===== src/rtl/button_pkg.sv =====
// Shared edge-mode encodings, default timing constants and the edge-selection helper
// for the button conditioner.
package button_pkg;

  localparam int EDGE_RISE = 0;
  localparam int EDGE_FALL = 1;
  localparam int EDGE_BOTH = 2;

  localparam int DEF_N_CH            = 4;
  localparam int DEF_DEBOUNCE_CYCLES = 1000;
  localparam int DEF_REPEAT_DELAY    = 50000;
  localparam int DEF_REPEAT_PERIOD   = 10000;

  // True when a level change towards 'rising' should raise a pulse under 'mode'.
  function automatic logic edge_selected(input int mode, input logic rising);
    case (mode)
      EDGE_RISE: return rising;
      EDGE_FALL: return !rising;
      EDGE_BOTH: return 1'b1;
      default:   return 1'b0;
    endcase
  endfunction

endpackage


===== src/rtl/button_channel.sv =====
// One button channel: 2-flop synchroniser, saturating debounce counter, edge pulse and,
// when BUTTON_REPEAT_EN is defined, a hold-to-repeat timer.
module button_channel
  import button_pkg::*;
#(
  parameter int DEBOUNCE_CYCLES = DEF_DEBOUNCE_CYCLES,
  parameter int EDGE_MODE       = EDGE_RISE
`ifdef BUTTON_REPEAT_EN
  ,
  parameter int REPEAT_DELAY    = DEF_REPEAT_DELAY,
  parameter int REPEAT_PERIOD   = DEF_REPEAT_PERIOD
`endif
) (
  input  logic clk,
  input  logic rst,
  input  logic button_in,
  output logic level_out,
  output logic pulse_out
);

  localparam int               CNT_W    = $clog2(DEBOUNCE_CYCLES);
  localparam logic [CNT_W-1:0] CNT_LAST = CNT_W'(DEBOUNCE_CYCLES - 1);

  logic             sync_p0;
  logic             sync_p1;
  logic [CNT_W-1:0] cnt;
  logic             differ;
  logic             accept;
  logic             edge_hit;

  // Stage p0/p1: synchroniser on the raw asynchronous level
  always_ff @(posedge clk or negedge rst) begin
    if (!rst) begin
      sync_p0 <= 1'b0;
      sync_p1 <= 1'b0;
    end else begin
      sync_p0 <= button_in;
      sync_p1 <= sync_p0;
    end
  end

  assign differ   = sync_p1 ^ level_out;
  assign accept   = differ && (cnt == CNT_LAST);
  assign edge_hit = accept && edge_selected(EDGE_MODE, sync_p1);

  // Debounce stage: any return to the accepted level restarts the count
  always_ff @(posedge clk or negedge rst) begin
    if (!rst) begin
      cnt       <= '0;
      level_out <= 1'b0;
    end else if (!differ || accept) begin
      cnt <= '0;
      if (accept) level_out <= sync_p1;
    end else begin
      cnt <= cnt + CNT_W'(1);
    end
  end

`ifdef BUTTON_REPEAT_EN
  localparam int REP_MAX = (REPEAT_DELAY > REPEAT_PERIOD) ? REPEAT_DELAY : REPEAT_PERIOD;
  localparam int REP_W   = (REP_MAX > 2) ? $clog2(REP_MAX) : 1;

  logic [REP_W-1:0] rep_cnt;
  logic             rep_hit;

  // An accepting edge (press or release) always wins over a repeat on the same cycle.
  assign rep_hit = level_out && !accept && (rep_cnt == '0);

  always_ff @(posedge clk or negedge rst) begin
    if (!rst) begin
      rep_cnt <= '0;
    end else if (accept) begin
      rep_cnt <= sync_p1 ? REP_W'(REPEAT_DELAY - 1) : '0;
    end else if (level_out) begin
      rep_cnt <= rep_hit ? REP_W'(REPEAT_PERIOD - 1) : rep_cnt - REP_W'(1);
    end
  end

  always_ff @(posedge clk or negedge rst) begin
    if (!rst) pulse_out <= 1'b0;
    else      pulse_out <= edge_hit || rep_hit;
  end
`else
  always_ff @(posedge clk or negedge rst) begin
    if (!rst) pulse_out <= 1'b0;
    else      pulse_out <= edge_hit;
  end
`endif

endmodule


===== src/rtl/button_conditioner.sv =====
// N_CH independent debounced button channels with edge pulses.
// Define BUTTON_REPEAT_EN to add the hold-to-repeat pulse timer per channel.
module button_conditioner
  import button_pkg::*;
#(
  parameter int N_CH            = DEF_N_CH,
  parameter int DEBOUNCE_CYCLES = DEF_DEBOUNCE_CYCLES,
  parameter int EDGE_MODE       = EDGE_RISE,
  parameter int REPEAT_DELAY    = DEF_REPEAT_DELAY,
  parameter int REPEAT_PERIOD   = DEF_REPEAT_PERIOD
) (
  input  logic            clk,
  input  logic            rst,
  input  logic [N_CH-1:0] button_in,
  output logic [N_CH-1:0] level_out,
  output logic [N_CH-1:0] pulse_out
);

  // Out-of-range configurations elaborate this marker scope so they show up in the hierarchy.
  if (N_CH < 1 || N_CH > 32 || DEBOUNCE_CYCLES < 2 || EDGE_MODE < EDGE_RISE ||
      EDGE_MODE > EDGE_BOTH || REPEAT_DELAY < 1 || REPEAT_PERIOD < 1) begin : g_bad_config
  end

  for (genvar i = 0; i < N_CH; i++) begin : g_ch
    button_channel #(
      .DEBOUNCE_CYCLES(DEBOUNCE_CYCLES),
      .EDGE_MODE      (EDGE_MODE)
`ifdef BUTTON_REPEAT_EN
      ,
      .REPEAT_DELAY   (REPEAT_DELAY),
      .REPEAT_PERIOD  (REPEAT_PERIOD)
`endif
    ) u_ch (
      .clk      (clk),
      .rst      (rst),
      .button_in(button_in[i]),
      .level_out(level_out[i]),
      .pulse_out(pulse_out[i])
    );
  end

endmodule

===== config.mk =====
export PLATFORM = asap7
export DESIGN_NAME = button_conditioner
export DESIGN_NICKNAME = d
export VERILOG_FILES = /design/src/rtl/button_pkg.sv /design/src/rtl/button_channel.sv /design/src/rtl/button_conditioner.sv
export SDC_FILE = /design/constraint.sdc
export NUM_CORES = 1
export LEC_CHECK = 0
export ABC_AREA = 0
export BUFFER_PORTS_ARGS = -buffer_cell BUFx4_ASAP7_75t_R
export CORE_MARGIN = 1
export CORE_UTILIZATION = 50
export CORNER = BC
export CTS_BUF_LIST = BUFx4_ASAP7_75t_R
export CTS_CLUSTER_DIAMETER = 50
export CTS_CLUSTER_SIZE = 8
export DETAILED_ROUTE_END_ITERATION = 8
export GPL_ROUTABILITY_DRIVEN = 1
export PLACE_DENSITY = 0.67
export SYNTH_ARGS = -nofsm -noshare
export SYNTH_HDL_FRONTEND = slang
export SYNTH_SLANG_ARGS = --single-unit

===== constraint.sdc =====
# times in ps, capacitances in fF
create_clock -name clk -period 453 [get_ports clk]
set_input_delay 90.6 -clock clk [delete_from_list [all_inputs] [get_ports clk]]
set_output_delay 90.6 -clock clk [all_outputs]
set_load 1 [all_outputs]

; ---- Yosys cells after proc, flatten, opt, wreduce, memory -nomap -nowiden
; Index checks and enable logic that the tools add are counted.
[classes]
n_bitwise = 4
n_mux = 4
reduce_logical = 20
n_eq_ne = 4
add_sub_neg = 4
[op_table]
columns = cell, count
row1 = $add 10x1->10 const B, 4
row2 = $eq 10x10->1 const B, 4
row3 = $mux 10, 4
row4 = $logic_and 1x1->1, 8
row5 = $reduce_and 2->1, 4
row6 = $logic_not 1->1, 4
row7 = $logic_or 1x1->1, 4
row8 = $xor 1x1->1, 4
[totals]
register_bits = 56
word_cells = 56
out_inout_bits = 8
input_bits = 6

; ---- Logic depth before layout (Yosys ltp)
; Gate-level depths: netlist (run 1).
[logic_depth]
depth_word = 4
depth_mapped = 5
mapped_depth_nobuf = 4

; ---- Modules after synthesis
; From an unflattened synthesis (run 1), not the netlist that was laid out.
[unflattened]
cells_unflattened = 212
hier_area_um2 = 36.275
[by_module_without_submodules]
columns = mod, n_inst, seq_area_each_um2, cells_per_inst, area_each_um2
row1 = button_channel, 4, 5.307, 53, 9.069

; ---- Worst setup path before layout (run 1)
; Ideal clock, no wire load.
[synth_path]
path_kind = register -> register
start = register g_ch[3].u_ch.cnt[0]
end = register g_ch[3].u_ch.cnt[7]
t_required_ps = 438.4
setup_ps = 14.6
path_stages_with_launch = 6
synth_period_minus_slack_ps = 186.9
arrival_ps = 172.2
slack_ps = 266.1
path_cell_list = DFFASRHQNx1 -> OR5x1 -> BUFx2 -> OR3x1 -> XOR2x2 -> AND2x2
[synth_via]
elab_chain_cells = 4
word_cells_on_any_way = 5
[synth_rtl]
columns = item, line_no
row1 = "start, declared", button_channel.sv:26  ; logic [CNT_W-1:0] cnt;
row2 = "start signal, assigned", button_channel.sv:55  ; cnt <= cnt + CNT_W'(1);
row3 = branches (longest 3 deep; another with $add 10x1->10), --
row4 = $mux 10 *, button_channel.sv:51  ; end else if (!differ || accept) begin
; Mark *: on every way between the ends.
; A chain may end at the register's enable or synchronous reset.

; ---- Final worst setup path (run 1)
[layout_path]
start = register g_ch[0].u_ch.level_out
end = output port level_out[0]
[layout_lines]
columns = item, line_no
row1 = "start, declared", button_channel.sv:17  ; output logic level_out,
row2 = "start signal, assigned", button_channel.sv:53  ; if (accept) level_out <= sync_p1;
row3 = "end, declared", button_conditioner.sv:15  ; output logic [N_CH-1:0] level_out,
; No word-level cell between the ends.

==> metrics.csv, run 1 <==
metric,value,unit
outcome,"complete, no violations",
Syn. warnings,1,
Die W,10.6,um
worst-skew pair later-pin latency,44,ps
Slew Limit Headroom,59.0,%
CTS tree,built,
CP max-delay cell,DFFASRHQNx1,
initial core utilization,51.6,%
Die Y,10.6,um
Critical Path AT,133,ps
Site Rows,31,
nets,296,
share of layout cells above drive strength 1,19.9,%
hold_ws,28.8,ps
Post-CTS Hold Buffers,0,
clock root buffer,BUFx4,
1st-pass router iterations,3,
RePlAce Congestion,0.550,
launch point of the critical path,g_ch[0].u_ch.level_out,
antenna diode count,0,
largest net degree at the start of global routing,57,
DIE AREA,112,um2
Fmax achieved,4480,MHz
total track usage,5.70,%
Yosys reg bits,56,
Worst Setup Start Kind,register,
Bufs and invs on worst path,2,
Power Density,5460,nW/um2
RSZ-0062 raised after global routing,false,
Core Region,71.4,um2
FF-to-FF Start,g_ch[2].u_ch.cnt[0],
Setup crit end kind,primary output,
H-tree Lvls,2,
# IOs,14,
max cap viols,0,
fin area,42.4,um2
kind of critical path,reg -> out,
Setup TNS,0,ps
Cells after Synth,225,
largest delay contributor family on the critical path,flip-flops,
DR vias,2148,
Area after DPL,41.7,um2
filler instances,396,
Hold Startpoint,g_ch[3].u_ch.sync_p0,
"slowest stage delay, CP",52,ps
final hold violation count,0,
IO buf count,13,
Hold Path Class,reg -> reg,
GR Overflow Total,0,
"Cell Chain, Critical Path",INVx1 -> BUFx4,
FF-to-FF End,g_ch[2].u_ch.cnt[8],
r2r setup slk,258,ps
leakage power,17.9,nW
mean post-synth cell area,0.164,um2
mapped cell area,36.8,um2
HPWL Detailed,345,um
ANT nets after route,0,
vias in the first global route,1922,
area of the multi-input gates,13.9,um2
Max Buffers Root-to-Sink,2,
hold depth,1,
period utilization,49.3,%
Hold Crit Endpoint,g_ch[3].u_ch.sync_p1,
Max VDD drop,0.00203,V
"Seq/Total Area, Yosys",57.6,%
Clock Skews,3.19,ps
Final setup viols,0,
Worst-Margin Slew,131,ps
post-synth cell types,22,
Synth-to-Final Area Change,15.0,%
initial drt markers,76,
Final Max Slew Viols,0,
CP Max Fanout,3,
# Post-CTS Setup Buffers,0,
sequential cell area,21.2,um2
routed len/inst,1.37,um
worst reg-to-reg path cell count,4,
total clock sinks,56,
clk slew on worst S/H paths,22,ps
total clock buffers created by CTS,5,
"wirelength, routed",485,um
Tmin final,223,ps
Worst EP required,362,ps
CTS resizes,0,
first-pass GRT wire length,840,um
Vias/cell,6.08,
DRC viols,0,
## synth_stat cells
| library cell | instances | area share [%] |
|---|---|---|
| DFFASRHQNx1 | 56 | 58 |
| AND3x1 | 34 | 8.1 |
| NAND2x1 | 27 | 6.4 |
| INVx1 | 21 | 2.5 |
| OR3x1 | 12 | 2.8 |
| XOR2x2 | 11 | 4.8 |
| BUFx2 | 10 | 2.0 |
| OAI21x1 | 10 | 3.2 |
| OR4x1 | 9 | 2.5 |
| OR2x2 | 7 | 1.7 |
| OR5x1 | 5 | 1.6 |
| AND2x2 | 4 | 0.95 |
| OA211x2 | 4 | 1.3 |
| OA21x2 | 4 | 1.1 |
| AND2x4 | 3 | 1.2 |
| AND4x1 | 2 | 0.55 |
| NOR3x1 | 1 | 0.44 |
| OR2x4 | 1 | 0.32 |
| OR3x2 | 1 | 0.28 |
| OR4x2 | 1 | 0.32 |
| OR5x2 | 1 | 0.36 |
| TIEHIx1 | 1 | 0.12 |
## worst reg2reg max path, delay by kind of cell, from the launching register on
| kind | cells | stage delay (ps) |
|---|---|---|
| XOR/XNOR | 1 | 28 |
| AND/OR/NAND/NOR | 3 | 99 |
| flip-flops | 1 | 57 |
## metal layers
metal / vias up / global-route usage [%] / wire length (um)
M5: 0 / 1.51 / 8
M2: 1235 / 13.0 / 203
M7: - / 0 / 0
M6: 0 / 0 / 0
M3: 78 / 11.2 / 237
M1: 828 / - / -
M4: 7 / 2.29 / 35
## worst max path at each step
stage | end | slack (ps) | cells past startpoint
final | level_out[0] | 230 | 2
after detailed placement | g_ch[2].u_ch.cnt[8] | 261 | 4
after global routing | level_out[0] | 224 | 2
after CTS | level_out[0] | 228 | 2
after floorplan | g_ch[3].u_ch.cnt[7] | 266 | 5
after global placement | g_ch[2].u_ch.cnt[8] | 264 | 4
## stage by stage
step	instances	total power, mW	utilization, %	setup slack, ps
after floorplan	280	0.142	-	266
after global placement	345	0.149	58.3	264
after detailed placement	345	0.149	58.3	261
after CTS	353	0.234	59.3	228
after global routing	353	0.240	59.3	224
final	353	0.231	59.3	230
## power breakdown
group | internal (mW) | switching [mW]
Sequential | 0.117 | 0.00547
Clock | 0.0294 | 0.0568
Combinational | 0.00955 | 0.0131
## sequential cells by signal, summed over array words and instances, names as in the netlist
register             flops
g_ch.u_ch.level_out      4
g_ch.u_ch.pulse_out      4
g_ch.u_ch.sync_p0        4
g_ch.u_ch.sync_p1        4
g_ch.u_ch.cnt           40
## final cells by class
type                       instances  area share [%]
clock inverter                     3           0.448
tap                               62            4.27
timing repair buffer              13            3.13
multi-input combinational        137            32.9
clock buffer                       5            1.20
sequential                        56            50.1
tie                               56            5.78
inverter                          21            2.17
## placed cells by master (no fill, tap or decap), types with 2 or more instances in the layout
master / n
DFFASRHQNx1: 56
TIEHIx1: 56
AND3x1: 34
NAND2x1: 27
INVx1: 21
BUFx4: 18
OR3x1: 12
XOR2x2: 11
OAI21x1: 10
OR4x1: 9
OR2x2: 7
OR5x1: 5
OA211x2: 4
AND2x2: 4
OA21x2: 4
AND2x4: 3
AND4x1: 2
INVx2: 2
## logic make-up (layout without fill, tap and decap cells)
family	count (synthesis)	count (layout)	share of synthesized area [%]
AND/OR/NAND/NOR	108	108	27.5
flip-flops	56	56	57.6
buffers and inverters	31	42	4.47
AO/OA/AOI/OAI	18	18	5.54
XOR/XNOR	11	11	4.79
other	1	56	0.119
Power figures use the tool's default switching activity.
==> run 2: changes to the inputs <==
==> constraint.sdc (replaced) <==
# times in ps, capacitances in fF
create_clock -name clk -period 220 [get_ports clk]
set_input_delay 44 -clock clk [delete_from_list [all_inputs] [get_ports clk]]
set_output_delay 44 -clock clk [all_outputs]
set_load 1 [all_outputs]
==> run 2 against run 1 <==
- non-clock buffer count up 6
- critical path depth up 2
- clock skew up 0.15 ps
- power up 110%
- first-iteration DRC count down 47%
- via count about the same
- cell area up 1.2%
- sequential share of layout area down 0.61 points
==> metrics.csv, run 2 (synthesized netlist as in run 1, its figures left out) <==
metric,value,unit
Setup TNS,0,ps
DRC viols,0,
fin area,42.9,um2
Site Rows,31,
HPWL Detailed,342,um
outcome,"complete, no violations",
IO buf count,13,
clock root buffer,BUFx4,
Area after DPL,41.8,um2
Worst-Margin Slew,100,ps
Vias/cell,5.98,
Final setup viols,0,
antenna diode count,0,
"Cell Chain, Critical Path",OR5x1 -> OR4x1 -> XOR2x2 -> AND2x2,
Core Region,71.4,um2
largest delay contributor family on the critical path,simple AND/OR/NAND/NOR gates,
final cell count without fillers,359,
Setup crit end kind,register,
clk slew on worst S/H paths,22,ps
Max VDD drop,0.00394,V
Worst Setup Start Kind,register,
Fmax achieved,5150,MHz
Die Y,10.6,um
routed len/inst,1.36,um
GR Overflow Total,0,
"slowest stage delay, CP",56,ps
Max Buffers Root-to-Sink,2,
share of layout cells above drive strength 1,21.5,%
Tmin final,194,ps
H-tree Lvls,2,
Critical Path AT,226,ps
Die W,10.6,um
max cap viols,0,
CTS resizes,0,
Clock Skews,3.34,ps
first-pass GRT wire length,840,um
max reg flops,40,
hold_ws,13.0,ps
"commonest non-fill, non-tap cells in the layout","DFFASRHQNx1, TIEHIx1, AND3x1",
ANT nets after route,0,
final hold violation count,0,
Final Max Slew Viols,0,
DR vias,2146,
Power Density,11400,nW/um2
Post-CTS Hold Buffers,0,
Synth-to-Final Area Change,16.4,%
"wirelength, routed",488,um
total clock buffers created by CTS,5,
Slew Limit Headroom,68.7,%
Hold Path Class,in -> reg,
1st-pass router iterations,3,
vias in the first global route,1938,
# Post-CTS Setup Buffers,0,
nets,302,
initial core utilization,51.6,%
fin util,60.0,%
kind of critical path,reg -> reg,
total clock sinks,56,
Bufs and invs on worst path,0,
Reg with most FFs,g_ch.u_ch.cnt,
worst-skew pair later-pin latency,44,ps
CP max-delay cell,DFFASRHQNx1,
RSZ-0062 raised after global routing,false,
CP Max Fanout,5,
total track usage,5.73,%
period utilization,88.3,%
leakage power,18.4,nW
Worst EP required,252,ps
# IOs,14,
CTS tree,built,
RePlAce Congestion,0.562,
# placed instances,347,
DIE AREA,112,um2
initial drt markers,40,
largest net degree at the start of global routing,57,
run 2: cell count changes in the layout (fill, tap and decap cells not counted):
cell,delta
BUFx2,+4
BUFx3,+2
BUFx4,+1
INVx2,-1
INVx3,-1
INVx4,+1
run 2: area by class of cell:
class | instances | area (um2)
Clock buffer | 6 | 0.612
Timing Repair Buffer | 19 | 1.79
Sequential cell | 56 | 21.2
Inverter | 21 | 0.919
Multi-Input combinational cell | 137 | 13.9
Tap cell | 62 | 1.81
Tie cell | 56 | 2.45
Fill cell | 382 | 28.5
Clock inverter | 2 | 0.146
run 2: final timing paths:
kind,to,slack [ps],startpoint,cells after the start
worst max-delay path,g_ch[2].u_ch.cnt[8],26,g_ch[2].u_ch.cnt[0],4
max in group asynchronous,g_ch[1].u_ch.cnt[4],180,rst,1
worst min register to register,g_ch[1].u_ch.sync_p1,29,g_ch[1].u_ch.sync_p0,1
worst max register to register,g_ch[2].u_ch.cnt[8],26,g_ch[2].u_ch.cnt[0],4
min in group asynchronous,g_ch[2].u_ch.cnt[0],14,rst,1
worst min-delay path,g_ch[2].u_ch.sync_p0,13,button_in[2],2
run 2: per-layer routing:
metal	routed length [um]	part of all wire [%]	GRT usage [%]
M7	0	0	0
M6	0	0	0
M5	9	1.8	1.77
M4	32	6.6	2.03
M3	237	49	10.8
M2	208	43	13.6
run 2: metrics by stage:
step	setup slack, ps	total power [mW]
finish	25.8	0.489
global route	20.9	0.506
CTS	25.1	0.492
detailed placement	29.2	0.306
global placement	31.1	0.306
floorplan	33.1	0.293
run 2: report_power, final:
group | switching (mW) | leakage, nW | internal (mW)
Combinational | 0.0269 | 12.0 | 0.0208
Sequential | 0.0114 | 5.82 | 0.241
Clock | 0.119 | 0.554 | 0.0703
==> run 3: changes to the inputs <==
--- a/config.mk
+++ b/config.mk
@@ -7,6 +7,8 @@
 export LEC_CHECK = 0
 export ABC_AREA = 0
 export BUFFER_PORTS_ARGS = -buffer_cell BUFx4_ASAP7_75t_R
+export CELL_PAD_IN_SITES_DETAIL_PLACEMENT = 0
+export CELL_PAD_IN_SITES_GLOBAL_PLACEMENT = 1
 export CORE_MARGIN = 1
 export CORE_UTILIZATION = 50
 export CORNER = BC
@@ -15,7 +17,7 @@
 export CTS_CLUSTER_SIZE = 8
 export DETAILED_ROUTE_END_ITERATION = 8
 export GPL_ROUTABILITY_DRIVEN = 1
-export PLACE_DENSITY = 0.67
+export PLACE_DENSITY = 0.78
 export SYNTH_ARGS = -nofsm -noshare
 export SYNTH_HDL_FRONTEND = slang
 export SYNTH_SLANG_ARGS = --single-unit
==> run 3 against run 2 <==
- highest routed layer unchanged
- maximum frequency shrank 1.4%
- combinational power shrank 0.8%
- largest cell class unchanged
- global-route usage grew 0.12 points
- final cell count shrank 1.1%
- clock skew grew 0.066 ps
- non-clock buffer count shrank 4
- first-iteration DRC count grew 23%
- cell area shrank 0.68%
- via count grew 3.1%
- largest power group unchanged
==> metrics.csv, run 3 (synthesized netlist as in run 1, its figures left out) <==
metric,value,unit
ANT nets after route,0,
Setup crit end kind,register,
CTS resizes,0,
nets,298,
Clock Skews,3.40,ps
DR vias,2213,
Vias/cell,6.23,
Synth-to-Final Area Change,15.6,%
Worst Setup Start Kind,register,
M3 WL,258,um
GR Overflow Total,0,
Reg power frac,51.4,%
clock power share,39.0,%
Reg with most FFs,g_ch.u_ch.cnt,
antenna diode count,0,
final hold violation count,0,
# IOs,14,
"wirelength, routed",506,um
RSZ-0062 raised after global routing,false,
CP max-delay cell,DFFASRHQNx1,
Critical Path AT,228,ps
share of layout cells above drive strength 1,20.5,%
launch point of the critical path,g_ch[2].u_ch.cnt[0],
Final Max Slew Viols,0,
max cap viols,0,
initial drt markers,49,
Combinational Power Share,9.6,%
RePlAce Congestion,0.530,
vias in the first global route,1958,
Setup TNS,0,ps
Site Rows,31,
"Cell Chain, Critical Path",OR5x1 -> OR4x1 -> XOR2x2 -> AND2x2,
Bufs and invs on worst path,0,
Switching Power,0.152,mW
fin area,42.6,um2
"slowest stage delay, CP",57,ps
DIE AREA,112,um2
largest delay contributor family on the critical path,simple AND/OR/NAND/NOR gates,
clk slew on worst S/H paths,22,ps
Area after DPL,41.7,um2
routed len/inst,1.43,um
Worst EP required,251,ps
IO buf count,13,
M2 WL,207,um
"commonest non-fill, non-tap cells in the layout","DFFASRHQNx1, TIEHIx1, AND3x1",
Fmax achieved,5080,MHz
largest net degree at the start of global routing,57,
clock root buffer,BUFx4,
Max VDD drop,0.00378,V
max reg flops,40,
leakage power,18.1,nW
outcome,"complete, no violations",
CTS tree,built,
Max Buffers Root-to-Sink,2,
total track usage,5.85,%
total clock buffers created by CTS,5,
1st-pass router iterations,2,
first-pass GRT wire length,860,um
Hold Startpoint,button_in[1],
Tmin final,197,ps
Die Y,10.6,um
CP Max Fanout,5,
Sw Ratio,31.0,%
Die W,10.6,um
worst-skew pair later-pin latency,44,ps
Worst-Margin Slew,119,ps
Power Density,11500,nW/um2
Int Pwr,0.339,mW
setup slack at placement,28.5,ps
kind of critical path,reg -> reg,
H-tree Lvls,2,
Slew Limit Headroom,62.9,%
fin util,59.6,%
wire length on M4,30,um
Hold Path Class,in -> reg,
period utilization,89.5,%
HPWL Detailed,349,um
FF-to-FF Start,g_ch[2].u_ch.cnt[0],
final worst slack,23.2,ps
Final setup viols,0,
Core Region,71.4,um2
DRC viols,0,
initial core utilization,51.6,%
total clock sinks,56,
[run 3: final cells by class]
type | instances | area, um2
inverters | 21 | 0.919
multi-input cells | 137 | 13.9
well taps | 62 | 1.81
repair buffers | 15 | 1.49
clock inverters | 1 | 0.0583
flip-flops and latches | 56 | 21.2
fillers | 364 | 28.8
clock buffers | 7 | 0.714
tie cells | 56 | 2.45
[run 3: final timing paths]
path	endpoint	slack (ps)	cells past startpoint
worst max-delay path	g_ch[2].u_ch.cnt[8]	23	4
worst min-delay path	g_ch[1].u_ch.sync_p0	1	1
worst max register to register	g_ch[2].u_ch.cnt[8]	23	4
worst min register to register	g_ch[3].u_ch.sync_p1	30	1
max in group asynchronous	g_ch[1].u_ch.cnt[8]	177	1
min in group asynchronous	g_ch[2].u_ch.cnt[2]	6	1
[run 3: timing repair]
action,in CTS,in global routing
endpoints found under the hold margin,0,1
setup endpoints to repair,0,0
setup buffers,0,0
hold buffers,0,1
[run 3: per-stage QoR]
stage / std cells / hold slack, ps / power [mW]
2_1_floorplan: 280 / 27.1 / 0.293
3_3_place_gp: 346 / 30.9 / 0.306
3_5_place_dp: 346 / 31.2 / 0.307
4_1_cts: 354 / 0.870 / 0.495
5_1_grt: 355 / 0.165 / 0.508
6_report: 355 / 1.03 / 0.491
[run 3: power groups by stage]
stage	combinational [mW]	sequential [mW]	clock, mW
floorplan	0.0342	0.259	0
global placement	0.0463	0.260	0
detailed placement	0.0465	0.260	0
CTS	0.0467	0.252	0.196
global route	0.0499	0.253	0.205
finish	0.0473	0.252	0.192
[run 3: layer usage]
| layer | GRT usage, % | vias to the layer above | part of all wire [%] |
|---|---|---|---|
| M1 | - | 832 | - |
| M2 | 13.8 | 1292 | 41 |
| M3 | 11.4 | 78 | 51 |
| M4 | 1.85 | 11 | 5.9 |
| M5 | 1.59 | 0 | 2.0 |
| M6 | 0 | 0 | 0 |
| M7 | 0 | - | 0 |
